Note: the PDK is modified. The flow below ran on IHP SG13G2 with a modified .lib file, in which the cells' delays, pin capacitances and power were randomly rescaled. The results are therefore not those of the original IHP SG13G2. The other PDK files (.lef, .gds, wire RC) are unchanged.

File: config.mk
export PLATFORM = ihp-sg13g2
export DESIGN_NAME = pc_fetch_unit_flat
export DESIGN_NICKNAME = d
export VERILOG_FILES = /design/src/rtl/pc_fetch_unit_if.sv /design/src/rtl/pc_fetch_unit.sv /design/src/flat_wrapper.sv
export SDC_FILE = /design/constraint.sdc
export NUM_CORES = 1
export LEC_CHECK = 0
export ABC_CLOCK_PERIOD_IN_PS = 4380
export BUFFER_PORTS_ARGS = -buffer_cell sg13g2_buf_2
export CAP_MARGIN = 20
export CORE_MARGIN = 35
export CORE_UTILIZATION = 40
export DETAILED_ROUTE_END_ITERATION = 12
export LIB_FILES = /design/modified/sg13g2_stdcell_typ_1p20V_25C.lib
export PLACE_DENSITY = 0.68
export SYNTH_ARGS = -nofsm -noshare
export SYNTH_HDL_FRONTEND = slang
export SYNTH_SLANG_ARGS = --single-unit
File: constraint.sdc
create_clock -name clk -period 4.38 [get_ports clk]
set_input_delay 0.876 -clock clk [delete_from_list [all_inputs] [get_ports clk]]
set_output_delay 0.876 -clock clk [all_outputs]
set_load 0.05 [all_outputs]
File: src/rtl/pc_fetch_unit_if.sv
// Handshake bundle around the IF-stage fetch unit: redirect input, imem req/gnt/rvalid port,
// and the valid/ready link toward the IF/ID register.
interface pc_fetch_unit_if #(
  parameter int ADDR_W = 32,
  parameter int DATA_W = 32
);
  // Handshake rules: imem_req/imem_addr hold until the cycle imem_gnt is high (request accepted
  // on that edge); exactly one imem_rvalid follows each grant at least one cycle later.
  // if_valid/if_pc/if_instr hold stable until id_ready is high on a rising edge (transfer).
  logic              redirect_vld;
  logic [ADDR_W-1:0] redirect_pc;
  logic              imem_req;
  logic [ADDR_W-1:0] imem_addr;
  logic              imem_gnt;
  logic              imem_rvalid;
  logic [DATA_W-1:0] imem_rdata;
  logic              if_valid;
  logic [ADDR_W-1:0] if_pc;
  logic [DATA_W-1:0] if_instr;
  logic              id_ready;

  modport master (
    input  redirect_vld, redirect_pc, imem_gnt, imem_rvalid, imem_rdata, id_ready,
    output imem_req, imem_addr, if_valid, if_pc, if_instr
  );

  modport slave (
    output redirect_vld, redirect_pc, imem_gnt, imem_rvalid, imem_rdata, id_ready,
    input  imem_req, imem_addr, if_valid, if_pc, if_instr
  );
endinterface

File: src/rtl/pc_fetch_unit.sv
// IF-stage fetch unit: one imem read per PC, presented to IF/ID; handles stalls and redirects.
// Optional FETCH_COUNT_EN adds fetch_cnt, counting instructions accepted by decode.
module pc_fetch_unit #(
  parameter int                ADDR_W   = 32,
  parameter int                DATA_W   = 32,
  parameter logic [ADDR_W-1:0] RESET_PC = '0
) (
  input  logic            clk,
  input  logic            rst,
  pc_fetch_unit_if.master bus,
  output logic [1:0]      dbg_state
`ifdef FETCH_COUNT_EN
  ,
  output logic [31:0]     fetch_cnt
`endif
);

  typedef enum logic [1:0] {
    S_REQ  = 2'd0,
    S_WAIT = 2'd1,
    S_HOLD = 2'd2
  } state_e;

  state_e            state_q, state_d;
  logic [ADDR_W-1:0] pc_q, pc_d;
  logic              drop_q, drop_d;
  logic              if_valid_q, if_valid_d;
  logic [ADDR_W-1:0] if_pc_q, if_pc_d;
  logic [DATA_W-1:0] if_instr_q, if_instr_d;
`ifdef FETCH_COUNT_EN
  logic              handshake;
  logic [31:0]       cnt_q, cnt_d;
`endif

  always_ff @(posedge clk or posedge rst) begin
    if (rst) begin
      state_q    <= S_REQ;
      pc_q       <= RESET_PC;
      drop_q     <= 1'b0;
      if_valid_q <= 1'b0;
      if_pc_q    <= '0;
      if_instr_q <= '0;
`ifdef FETCH_COUNT_EN
      cnt_q      <= '0;
`endif
    end else begin
      state_q    <= state_d;
      pc_q       <= pc_d;
      drop_q     <= drop_d;
      if_valid_q <= if_valid_d;
      if_pc_q    <= if_pc_d;
      if_instr_q <= if_instr_d;
`ifdef FETCH_COUNT_EN
      cnt_q      <= cnt_d;
`endif
    end
  end

  always_comb begin
    state_d    = state_q;
    pc_d       = pc_q;
    drop_d     = drop_q;
    if_valid_d = if_valid_q;
    if_pc_d    = if_pc_q;
    if_instr_d = if_instr_q;
`ifdef FETCH_COUNT_EN
    handshake  = 1'b0;
`endif
    unique case (state_q)
      S_REQ: begin
        if (bus.redirect_vld) pc_d = bus.redirect_pc;
        // A grant alongside a redirect means the stale address was already accepted.
        if (bus.imem_gnt) begin
          state_d = S_WAIT;
          drop_d  = bus.redirect_vld;
        end
      end
      S_WAIT: begin
        if (bus.imem_rvalid) begin
          if (bus.redirect_vld || drop_q) begin
            drop_d  = 1'b0;
            state_d = S_REQ;
          end else begin
            if_instr_d = bus.imem_rdata;
            if_pc_d    = pc_q;
            if_valid_d = 1'b1;
            pc_d       = pc_q + 1'b1;
            state_d    = S_HOLD;
          end
        end else if (bus.redirect_vld) begin
          drop_d = 1'b1;
        end
        if (bus.redirect_vld) pc_d = bus.redirect_pc;
      end
      S_HOLD: begin
        if (bus.redirect_vld) begin
          if_valid_d = 1'b0;
          pc_d       = bus.redirect_pc;
          state_d    = S_REQ;
        end else if (bus.id_ready) begin
          if_valid_d = 1'b0;
          state_d    = S_REQ;
`ifdef FETCH_COUNT_EN
          handshake  = 1'b1;
`endif
        end
      end
      default: state_d = S_REQ;
    endcase
`ifdef FETCH_COUNT_EN
    cnt_d = handshake ? cnt_q + 32'd1 : cnt_q;
`endif
  end

  always_comb begin
    bus.imem_req  = (state_q == S_REQ);
    bus.imem_addr = pc_q;
    bus.if_valid  = if_valid_q;
    bus.if_pc     = if_pc_q;
    bus.if_instr  = if_instr_q;
    dbg_state     = state_q;
`ifdef FETCH_COUNT_EN
    fetch_cnt     = cnt_q;
`endif
  end

endmodule
File: src/flat_wrapper.sv
// flat-port wrapper written by rule: the top's interface ports become plain ports
module pc_fetch_unit_flat 
#(
  parameter int                ADDR_W   = 32,
  parameter int                DATA_W   = 32,
  parameter logic [ADDR_W-1:0] RESET_PC = '0
)
  (clk, rst, dbg_state, bus_redirect_vld, bus_redirect_pc, bus_imem_gnt, bus_imem_rvalid, bus_imem_rdata, bus_id_ready, bus_imem_req, bus_imem_addr, bus_if_valid, bus_if_pc, bus_if_instr);
  pc_fetch_unit_if #(.ADDR_W(ADDR_W), .DATA_W(DATA_W)) bus_i ();
  input  logic clk;
  input  logic rst;
  output logic [1:0] dbg_state;
  input wire logic [$bits(bus_i.redirect_vld)-1:0] bus_redirect_vld;
  input wire logic [$bits(bus_i.redirect_pc)-1:0] bus_redirect_pc;
  input wire logic [$bits(bus_i.imem_gnt)-1:0] bus_imem_gnt;
  input wire logic [$bits(bus_i.imem_rvalid)-1:0] bus_imem_rvalid;
  input wire logic [$bits(bus_i.imem_rdata)-1:0] bus_imem_rdata;
  input wire logic [$bits(bus_i.id_ready)-1:0] bus_id_ready;
  output wire logic [$bits(bus_i.imem_req)-1:0] bus_imem_req;
  output wire logic [$bits(bus_i.imem_addr)-1:0] bus_imem_addr;
  output wire logic [$bits(bus_i.if_valid)-1:0] bus_if_valid;
  output wire logic [$bits(bus_i.if_pc)-1:0] bus_if_pc;
  output wire logic [$bits(bus_i.if_instr)-1:0] bus_if_instr;
  assign bus_i.redirect_vld = bus_redirect_vld;
  assign bus_i.redirect_pc = bus_redirect_pc;
  assign bus_i.imem_gnt = bus_imem_gnt;
  assign bus_i.imem_rvalid = bus_imem_rvalid;
  assign bus_i.imem_rdata = bus_imem_rdata;
  assign bus_i.id_ready = bus_id_ready;
  assign bus_imem_req = bus_i.imem_req;
  assign bus_imem_addr = bus_i.imem_addr;
  assign bus_if_valid = bus_i.if_valid;
  assign bus_if_pc = bus_i.if_pc;
  assign bus_if_instr = bus_i.if_instr;
  pc_fetch_unit #(.ADDR_W(ADDR_W), .DATA_W(DATA_W), .RESET_PC(RESET_PC)) u_core (.clk(clk), .rst(rst), .bus(bus_i), .dbg_state(dbg_state));
endmodule
File: ihp-sg13g2_excerpts/config.mk
# Some lines of ihp-sg13g2/config.mk
# A value set with ?= is a default, which the design's own settings replace.
export DONT_USE_CELLS += \
sg13g2_lgcp_1 \
sg13g2_sighold \
sg13g2_slgcp_1 \
sg13g2_dfrbp_2
export IO_PLACER_V ?= Metal2
export IO_PLACER_H ?= Metal3
export CORE_MARGIN ?= 17.5
export PLACE_DENSITY ?= 0.65
export MIN_ROUTING_LAYER    ?= Metal2
export MAX_ROUTING_LAYER    ?= Metal5
File: ihp-sg13g2_excerpts/tech.lef
# Some lines of ihp-sg13g2/lef/sg13g2_tech.lef
LAYER Metal1
  TYPE ROUTING ;
  DIRECTION HORIZONTAL ;
  PITCH 0.42 ;
  WIDTH 0.16 ;
END Metal1
LAYER Metal2
  TYPE ROUTING ;
  DIRECTION VERTICAL ;
  PITCH 0.48 ;
  WIDTH 0.20 ;
END Metal2
LAYER Metal3
  TYPE ROUTING ;
  DIRECTION HORIZONTAL ;
  PITCH 0.42 ;
  WIDTH 0.20 ;
END Metal3
LAYER Metal4
  TYPE ROUTING ;
  DIRECTION VERTICAL ;
  PITCH 0.48 ;
  WIDTH 0.20 ;
END Metal4
LAYER Metal5
  TYPE ROUTING ;
  DIRECTION HORIZONTAL ;
  PITCH 0.42 ;
  WIDTH 0.20 ;
END Metal5
# Some lines of ihp-sg13g2/lef/sg13g2_stdcell.lef
SITE CoreSite
  CLASS CORE ;
  SIZE 0.48 BY 3.78 ;
END CoreSite
File: ihp-sg13g2_excerpts/setRC.tcl
# Some lines of ihp-sg13g2/setRC.tcl
# Resistance in kohm and capacitance in pF, per um of wire. Final timing uses extracted values instead.
set_layer_rc -layer Metal2 -resistance 2.53519E-03 -capacitance 1.69121E-04
set_layer_rc -layer Metal3 -resistance 1.54329E-03 -capacitance 1.82832E-04
set_layer_rc -layer Metal4 -resistance 6.31424E-04 -capacitance 1.66454E-04
set_layer_rc -layer Metal5 -resistance 6.84051E-04 -capacitance 8.57431E-05
set_wire_rc -signal -resistance 2.07259E-03 -capacitance 1.73072E-04
set_wire_rc -clock -resistance 2.48603E-03 -capacitance 1.44812E-04
File: ihp-sg13g2_excerpts/modified/cells.lib
/* modified .lib: these are not the original PDK's values */
/* Excerpt of the modified library that the flow read. It holds, for a selection of cell families,
   the type with the most total area after synthesis. Some cells of the worst setup path after
   synthesis are included. Delay tables are given for some arcs of that path, cut to the rows and
   columns near its slews and loads. Where several tables fit an arc's edges, the slowest sets its
   delay; tables that set no delay on this path are left out. The other tables are samples, cut to
   their first index points. Everything else is left out. */
/* /design/modified/sg13g2_stdcell_typ_1p20V_25C.lib (modified) */
library (sg13g2_stdcell_typ_1p20V_25C) {
  delay_model : table_lookup;
  capacitive_load_unit (1,pf);
  leakage_power_unit : "1pW";
  time_unit : "1ns";
  voltage_unit : "1V";
  nom_voltage : 1.2;
  power_lut_template (POWER_7x7ds1) {
    variable_1 : input_transition_time;
    variable_2 : total_output_net_capacitance;
  }
  lu_table_template (TIMING_DELAY_7x7ds1) {
    variable_1 : input_net_transition;
    variable_2 : total_output_net_capacitance;
  }
  power_lut_template (passive_POWER_7x1ds1) {
    variable_1 : input_transition_time;
  }
  cell (sg13g2_a21oi_1) {
    area : 9.072;
    cell_leakage_power : 129.359;
    pin (Y) {
      direction : "output";
      function : "!((A1*A2)+B1)";
      timing () {
        related_pin : "A1";
        timing_sense : negative_unate;
        timing_type : combinational;
        cell_rise (TIMING_DELAY_7x7ds1) {
          index_1 ("0.0186, 0.0966");
          index_2 ("0.001, 0.0234, 0.039");
          values ( \
            "0.0731799, 0.278777, 0.419228", \
            "0.113331, 0.329413, 0.470526" \
          );
        }
      }
    }
    pin (A1) {
      direction : "input";
      capacitance : 0.0029235;
    }
    pin (A2) {
      direction : "input";
      capacitance : 0.00295801;
    }
    pin (B1) {
      direction : "input";
      capacitance : 0.00279194;
    }
  }
  cell (sg13g2_and3_2) {
    area : 12.7008;
    pin (X) {
      direction : "output";
      function : "(A*B*C)";
      timing () {
        related_pin : "A";
        timing_sense : positive_unate;
        timing_type : combinational;
        cell_rise (TIMING_DELAY_7x7ds1) {
          index_1 ("0.0186, 0.0966, 0.174");
          index_2 ("0.001, 0.0468");
          values ( \
            "0.13335, 0.23876", \
            "0.174556, 0.28076", \
            "0.207237, 0.315301" \
          );
        }
      }
    }
    pin (A) {
      direction : "input";
      capacitance : 0.00258;
    }
    pin (B) {
      direction : "input";
      capacitance : 0.0025492;
    }
    pin (C) {
      direction : "input";
      capacitance : 0.00255312;
    }
  }
  cell (sg13g2_and4_1) {
    area : 14.5152;
    cell_leakage_power : 151.909;
    pin (X) {
      direction : "output";
      function : "(A*B*C*D)";
    }
    pin (A) {
      direction : "input";
      capacitance : 0.00239347;
    }
    pin (B) {
      direction : "input";
      capacitance : 0.00252075;
    }
    pin (C) {
      direction : "input";
      capacitance : 0.0025161;
    }
    pin (D) {
      direction : "input";
      capacitance : 0.00252414;
    }
  }
  cell (sg13g2_buf_2) {
    area : 9.072;
    cell_leakage_power : 136.159;
    pin (X) {
      direction : "output";
      function : "A";
    }
    pin (A) {
      direction : "input";
      capacitance : 0.00240972;
    }
  }
  cell (sg13g2_buf_8) {
    area : 23.5872;
    pin (X) {
      direction : "output";
      function : "A";
      timing () {
        related_pin : "A";
        timing_sense : positive_unate;
        timing_type : combinational;
        cell_rise (TIMING_DELAY_7x7ds1) {
          index_1 ("0.0186, 0.0966, 0.174, 0.3294");
          index_2 ("0.001, 0.1872, 0.312");
          values ( \
            "0.0854817, 0.196928, 0.264044", \
            "0.143328, 0.256573, 0.323462", \
            "0.180962, 0.297212, 0.363956", \
            "0.235381, 0.358459, 0.424664" \
          );
        }
      }
    }
    pin (A) {
      direction : "input";
      capacitance : 0.00788052;
    }
  }
  cell (sg13g2_dfrbpq_1) {
    area : 48.9888;
    cell_leakage_power : 398.202;
    pin (Q) {
      direction : "output";
      function : "IQ";
      timing () {
        related_pin : "CLK";
        timing_sense : non_unate;
        timing_type : rising_edge;
        cell_rise (TIMING_DELAY_7x7ds1) {
          index_1 ("0.0186, 0.0966, 0.174");
          index_2 ("0.0234, 0.039, 0.0648");
          values ( \
            "0.261436, 0.312549, 0.397356", \
            "0.306448, 0.357698, 0.442082", \
            "0.336595, 0.387832, 0.472203" \
          );
        }
      }
    }
    pin (CLK) {
      direction : "input";
      capacitance : 0.00288047;
      internal_power () {
        rise_power (passive_POWER_7x1ds1) {
          index_1 ("0.0186, 0.0966, 0.174");
          values ( \
            "0.00994212, 0.00959445, 0.00961821" \
          );
        }
      }
    }
    pin (D) {
      direction : "input";
      capacitance : 0.0014764;
    }
    pin (RESET_B) {
      direction : "input";
      capacitance : 0.00529013;
    }
    ff (IQ,IQN) {
      clear : "RESET_B'";
      clocked_on : "CLK";
      next_state : "D";
    }
  }
  cell (sg13g2_inv_1) {
    area : 5.4432;
    cell_leakage_power : 44.1022;
    pin (Y) {
      direction : "output";
      function : "!(A)";
      timing () {
        related_pin : "A";
        timing_sense : negative_unate;
        timing_type : combinational;
        cell_rise (TIMING_DELAY_7x7ds1) {
          index_1 ("0.0186, 0.0966, 0.174");
          index_2 ("0.001, 0.0234");
          values ( \
            "0.0345487, 0.142627", \
            "0.0669201, 0.213997", \
            "0.0830916, 0.27053" \
          );
        }
      }
    }
    pin (A) {
      direction : "input";
      capacitance : 0.00278143;
    }
  }
  cell (sg13g2_mux2_1) {
    area : 18.144;
    cell_leakage_power : 270.973;
    pin (X) {
      direction : "output";
      function : "(!S*A0)+(S*A1)";
      timing () {
        related_pin : "S";
        timing_sense : negative_unate;
        timing_type : combinational;
        when : "(A0 * !A1)";
        cell_fall (TIMING_DELAY_7x7ds1) {
          index_1 ("0.174, 0.3294, 0.6408");
          index_2 ("0.001, 0.0234");
          values ( \
            "0.253178, 0.33949", \
            "0.293154, 0.37959", \
            "0.351626, 0.438093" \
          );
        }
      }
      internal_power () {
        related_pin : "S";
        rise_power (POWER_7x7ds1) {
          index_1 ("0.0186, 0.0966, 0.174");
          index_2 ("0.001, 0.0234");
          values ( \
            "0.00653527, 0.00680931", \
            "0.00646951, 0.00672965", \
            "0.00644705, 0.00665621" \
          );
        }
      }
    }
    pin (A0) {
      direction : "input";
      capacitance : 0.00372594;
    }
    pin (A1) {
      direction : "input";
      capacitance : 0.00386538;
    }
    pin (S) {
      direction : "input";
      capacitance : 0.00676742;
    }
  }
  cell (sg13g2_nand3_1) {
    area : 9.072;
    cell_leakage_power : 50.5672;
    pin (Y) {
      direction : "output";
      function : "!(A*B*C)";
    }
    pin (A) {
      direction : "input";
      capacitance : 0.00302376;
    }
    pin (B) {
      direction : "input";
      capacitance : 0.00315996;
    }
    pin (C) {
      direction : "input";
      capacitance : 0.00312813;
    }
  }
  cell (sg13g2_nand4_1) {
    area : 10.8864;
    pin (Y) {
      direction : "output";
      function : "!(A*B*C*D)";
      timing () {
        related_pin : "A";
        timing_sense : negative_unate;
        timing_type : combinational;
        cell_fall (TIMING_DELAY_7x7ds1) {
          index_1 ("0.0186, 0.0966, 0.174");
          index_2 ("0.001, 0.0234");
          values ( \
            "0.087999, 0.363763", \
            "0.128257, 0.415032", \
            "0.156623, 0.466227" \
          );
        }
      }
    }
    pin (A) {
      direction : "input";
      capacitance : 0.00301458;
    }
    pin (B) {
      direction : "input";
      capacitance : 0.00316086;
    }
    pin (C) {
      direction : "input";
      capacitance : 0.00318052;
    }
    pin (D) {
      direction : "input";
      capacitance : 0.00314931;
    }
  }
  cell (sg13g2_nor2_1) {
    area : 7.2576;
    cell_leakage_power : 63.0219;
    pin (Y) {
      direction : "output";
      function : "!(A+B)";
    }
    pin (A) {
      direction : "input";
      capacitance : 0.0035576;
    }
    pin (B) {
      direction : "input";
      capacitance : 0.0034153;
    }
  }
  cell (sg13g2_nor3_1) {
    area : 9.072;
    pin (Y) {
      direction : "output";
      function : "!(A+B+C)";
      timing () {
        related_pin : "A";
        timing_sense : negative_unate;
        timing_type : combinational;
        cell_rise (TIMING_DELAY_7x7ds1) {
          index_1 ("0.0186, 0.0966, 0.174");
          index_2 ("0.001, 0.0234");
          values ( \
            "0.134342, 0.482303", \
            "0.179095, 0.530222", \
            "0.206274, 0.568195" \
          );
        }
      }
    }
    pin (A) {
      direction : "input";
      capacitance : 0.00352285;
    }
    pin (B) {
      direction : "input";
      capacitance : 0.00353604;
    }
    pin (C) {
      direction : "input";
      capacitance : 0.00339155;
    }
  }
  cell (sg13g2_o21ai_1) {
    area : 9.072;
    cell_leakage_power : 75.984;
    pin (Y) {
      direction : "output";
      function : "!((A1+A2)*B1)";
      timing () {
        related_pin : "A1";
        timing_sense : negative_unate;
        timing_type : combinational;
        cell_rise (TIMING_DELAY_7x7ds1) {
          index_1 ("0.0186, 0.0966");
          index_2 ("0.001, 0.0234");
          values ( \
            "0.0681783, 0.2281", \
            "0.0972553, 0.261153" \
          );
        }
      }
      internal_power () {
        related_pin : "B1";
        rise_power (POWER_7x7ds1) {
          index_1 ("0.0186, 0.0966, 0.174");
          index_2 ("0.001, 0.0234");
          values ( \
            "0.00193328, 0.00251954", \
            "0.0017582, 0.0022501", \
            "0.00192746, 0.00208497" \
          );
        }
      }
    }
    pin (A1) {
      direction : "input";
      capacitance : 0.00394471;
    }
    pin (A2) {
      direction : "input";
      capacitance : 0.0039085;
    }
    pin (B1) {
      direction : "input";
      capacitance : 0.00375527;
    }
  }
  cell (sg13g2_or4_1) {
    area : 14.5152;
    cell_leakage_power : 134.038;
    pin (X) {
      direction : "output";
      function : "(A+B+C+D)";
      timing () {
        related_pin : "A";
        timing_sense : positive_unate;
        timing_type : combinational;
        cell_rise (TIMING_DELAY_7x7ds1) {
          index_1 ("0.0186, 0.0966");
          index_2 ("0.001, 0.0234, 0.039");
          values ( \
            "0.0641725, 0.130331, 0.172307", \
            "0.105098, 0.171112, 0.213102" \
          );
        }
      }
    }
    pin (A) {
      direction : "input";
      capacitance : 0.00305366;
    }
    pin (B) {
      direction : "input";
      capacitance : 0.00294664;
    }
    pin (C) {
      direction : "input";
      capacitance : 0.00290798;
    }
    pin (D) {
      direction : "input";
      capacitance : 0.0028111;
    }
  }
}
Results with the modified .lib:
# Use of the excerpt's cells after synthesis
synth_cell_usage:
  columns: ["cell", "n", "total_area_um2"]
  rows:
  - ["dfrbpq_1", 100, 4898.9]
  - ["mux2_1", 55, 997.9]
  - ["o21ai_1", 42, 381.0]
  - ["buf_2", 29, 263.1]
  - ["a21oi_1", 26, 235.9]
  - ["nor2_1", 29, 210.5]
  - ["nand3_1", 21, 190.5]
  - ["nand4_1", 15, 163.3]
  - ["nor3_1", 18, 163.3]
  - ["buf_8", 4, 94.3]
  - ["and4_1", 6, 87.1]
  - ["inv_1", 15, 81.6]
  - ["or4_1", 2, 29.0]
  - ["and3_2", 1, 12.7]
  - ["other types (20)", 103, 1130.1]
  - ["all cells", 466, 8939.3]

# Worst setup path after synthesis, arc by arc
# OpenSTA, ideal clock, no wires.
synth_launch:
  kind: "register -> register"
  launch_clk_at_ns: 0.0000
synth_path_arcs:
  columns: ["cell", "pins", "edge_in_out", "input_transition_ns", "output_load_pF", "cell_delay_ns"]
  rows:
  - ["dfrbpq_1", "CLK -> Q", "rise -> rise", 0.0000, 0.0580, 0.3644]
  - ["buf_8", "A -> X", "rise -> rise", 0.2854, 0.0225, 0.2339]
  - ["and3_2", "A -> X", "rise -> rise", 0.0568, 0.0113, 0.1773]
  - ["buf_8", "A -> X", "rise -> rise", 0.0665, 0.0307, 0.1389]
  - ["nand4_1", "A -> Y", "rise -> fall", 0.0471, 0.0205, 0.3460]
  - ["nor3_2", "B -> Y", "fall -> rise", 0.3919, 0.0123, 0.3353]
  - ["mux2_1", "S -> X", "rise -> fall", 0.2703, 0.0036, 0.2879]
  - ["nor3_1", "A -> Y", "fall -> rise", 0.0517, 0.0015, 0.1606]
synth_capture:
  arrival_time_ns: 2.0443
  t_required_ns: 4.2042
  setup_slack_ns: 2.1600

Results with the modified .lib:
==> flow_summary.toml <==
[timing]
fin_tns_setup_ps = 0
period_share_pct = 59.11
post-route-min-period_ps = 2589
drv_fanout = 1
relSlewSlack_pct = 64.79
skew_ps = 8.135
finalSetupViolCount = 0
fmax_ghz = 0.3863
finalMaxSlewViolations = 0
hold_viol = 0
tightest_slew_ps = 882.9
rsz0062_at_grt = "false"

[drt]
routedWlPerCell_um = 35.13
drt-total-wl_mm = 23.58
vias = 4154
drtAntennaViolNets = 0
firstDrtPassIters = 4
drt_iter0_drc = 168
drc = 0
viasPerCell = 6.191

[worst_setup_path]
rr_startpoint = "u_core.bus.imem_addr[19]"
worst-path-max-fanout = 8
reg2reg_slack_ps = 1790
arrival_ps = 2840
cpMaxStageDelayCell = "nand4_1"
worstSetupPathType = "flop to flop"
end_kind = "flop"
critPathTopFamily = "simple AND/OR/NAND/NOR gates"
worstReg2RegEnd = "u_core.bus.imem_addr[26]"
required_ps = 4640
crit_chain = "and4_1 > nand4_1 > nor4_1 > a221oi_1"
cp_num_buf_inv = 0
max_stage_delay_ps = 790
r2r_cells = 4
cp-start-kind = "flop"

[synthesis]
syn-num-nets = 536
avgSynthCellArea_um2 = 19.18
yosysUniqueCellTypes = 34
ys_ff_latch = 100
syn_area_um2 = 8940
synth_flop_cell = "dfrbpq_1"
yosysWarnings = 1
synth_top_area_share_pct = 54.80
yosys.area.top_type = "dfrbpq_1"
syn_inst = 466
synth-seq-area-share_pct = 54.80
synth.top_cells.by_area = "dfrbpq_1, mux2_1, o21ai_1"

[floorplanning]
well_tap_count = 0
die_h_um = 219.5
initial_core_util_pct = 41.69
core_um2 = 21440
rows = 38
dieArea_um2 = 48180
fp.dieW_um = 219.5
io_pins = 170

[power]
p_leak_nw = 631.2
ir_drop_v = 0.006302
finalPower_mw = 3.798
p_per_area_nw_per_um2 = 340.9

[worst_hold_path]
min-delay-start = "u_core.bus.if_pc[5]"
worstHoldPathType = "flop to flop"
holdPathStages = 2
hold_path_end = "u_core.bus.if_pc[5]"

[layout]
fillers = 1213
drive_gt1_share_pct = 29.51
syn_to_final_growth_pct = 24.64
diodes = 0
final_nets = 731

[placement]
port_buffers = 169
gp_congestion = 0.5558
hpwl_mm = 19.51

[clocking]
root_buffer = "buf_8"
hold_buffers = 0
postCtsSetupBuffers = 0
clock_sinks = 100
cts_resized = 0
clk_pin_slew_worst_paths_ps = 50
cts_tree = "built"
cts_made_buffers = 17
clock_path_buffers = 2
clock_latency_ps = 470
htreeDepth = 4

[global_routing]
grt_max_degree = 17
grtUsageTotal_pct = 6.391
grt_pass1_wl_mm = 34.11
grt_pass1_vias = 4425
antenna_found_initial = 0
overflow = 0

[status]
violations = "fanout limit"
outcome = "finished with violations"

[run]
drv_cap = 0
[sequential cells by signal, indices dropped and copies added (netlist names)]
| register | count |
|---|---|
| u_core.bus.if_instr | 32 |
| u_core.bus.if_pc | 32 |
| u_core.bus.imem_addr | 32 |
| u_core.dbg_state | 2 |
| u_core.bus.if_valid | 1 |
| u_core.drop_q | 1 |
[worst reg2reg max path: cells and delay by family, from the launching register on]
family           cells  stage delay (ps)
AND/OR/NAND/NOR      3             1790
flip-flops           1              310
AO/OA/AOI/OAI        1              280
[cell type report]
class / instances / area [um^2] / area share (%)
Clock buffer: 17 / 749.3 / 6.725
Clock inverter: 12 / 65.32 / 0.5862
Inverter: 15 / 81.65 / 0.7328
Multi-Input combinational cell: 301 / 3397 / 30.48
Sequential cell: 100 / 4899 / 43.97
Timing Repair Buffer: 226 / 1950 / 17.51
[cell families after synthesis]
family / after synthesis / synth area share, %
and+or+nand+nor: 154 / 16.42
buffers and inverters: 65 / 7.205
AOI/OAI and AO/OA: 91 / 10.19
muxes: 56 / 11.39
DFF: 100 / 54.80
[Yosys cell counts (8+ instances only)]
library cell / number
dfrbpq_1: 100
mux2_1: 55
o21ai_1: 42
buf_2: 29
nor2_1: 29
a21oi_1: 26
nand2_1: 25
nand3_1: 21
nor3_1: 18
inv_1: 15
nand4_1: 15
buf_1: 10
a21o_1: 8
a221oi_1: 8
and2_1: 8
[layout by cell type (no fill, tap or decap), types with 8 or more instances in the layout]
| cell | synthesis | layout |
|---|---|---|
| a21o_1 | 8 | 8 |
| a21oi_1 | 26 | 26 |
| a221oi_1 | 8 | 8 |
| and2_1 | 8 | 8 |
| buf_1 | 10 | 55 |
| buf_16 | 1 | 16 |
| buf_2 | 29 | 171 |
| dfrbpq_1 | 100 | 100 |
| inv_1 | 15 | 27 |
| mux2_1 | 55 | 55 |
| nand2_1 | 25 | 25 |
| nand3_1 | 21 | 21 |
| nand4_1 | 15 | 15 |
| nor2_1 | 29 | 29 |
| nor3_1 | 18 | 18 |
| o21ai_1 | 42 | 42 |
[worst max-delay path by stage]
| stage | depth (start not counted) | slack, ps | endpoint | startpoint |
|---|---|---|---|---|
| final | 4 | 1790 | u_core.bus.imem_addr[26] | u_core.bus.imem_addr[19] |
| after global routing | 4 | 1600 | u_core.bus.imem_addr[23] | u_core.bus.imem_addr[19] |
| after CTS | 8 | 1840 | u_core.bus.imem_addr[4] | bus_imem_rvalid |
| after detailed placement | 8 | 1360 | u_core.bus.imem_addr[4] | bus_imem_rvalid |
| after floorplan | 1 | 190 | u_core.bus.if_instr[0] | rst |
| after global placement | 8 | 1440 | u_core.bus.imem_addr[4] | bus_imem_rvalid |
[per-stage QoR]
stage	std cells	setup slack [ps]	util [%]	area [um^2]	hold slack [ps]
global placement	642	1443	48.16	10330	341.5
finish	671	1791	51.96	11140	359.2
global route	671	1602	51.96	11140	388.7
CTS	671	1843	51.96	11140	364.7
floorplan	466	192.7	-	8940	375.6
detailed placement	642	1355	48.16	10330	346.8
[where the power goes]
part	switching (mW)	total, mW	internal [mW]
clock network	0.280	0.794	0.514
logic	0.929	1.29	0.358
registers	0.170	1.72	1.55
[metal layers]
metal / global-route usage, % / wire [um] / up-vias
Metal2: 15.85 / 12620 / 1959
Metal5: 0 / 0 / -
Metal1: - / - / 2136
Metal4: 0 / 261 / 0
Metal3: 10.26 / 10690 / 59
No activity file was read; power rests on OpenSTA's default activity.
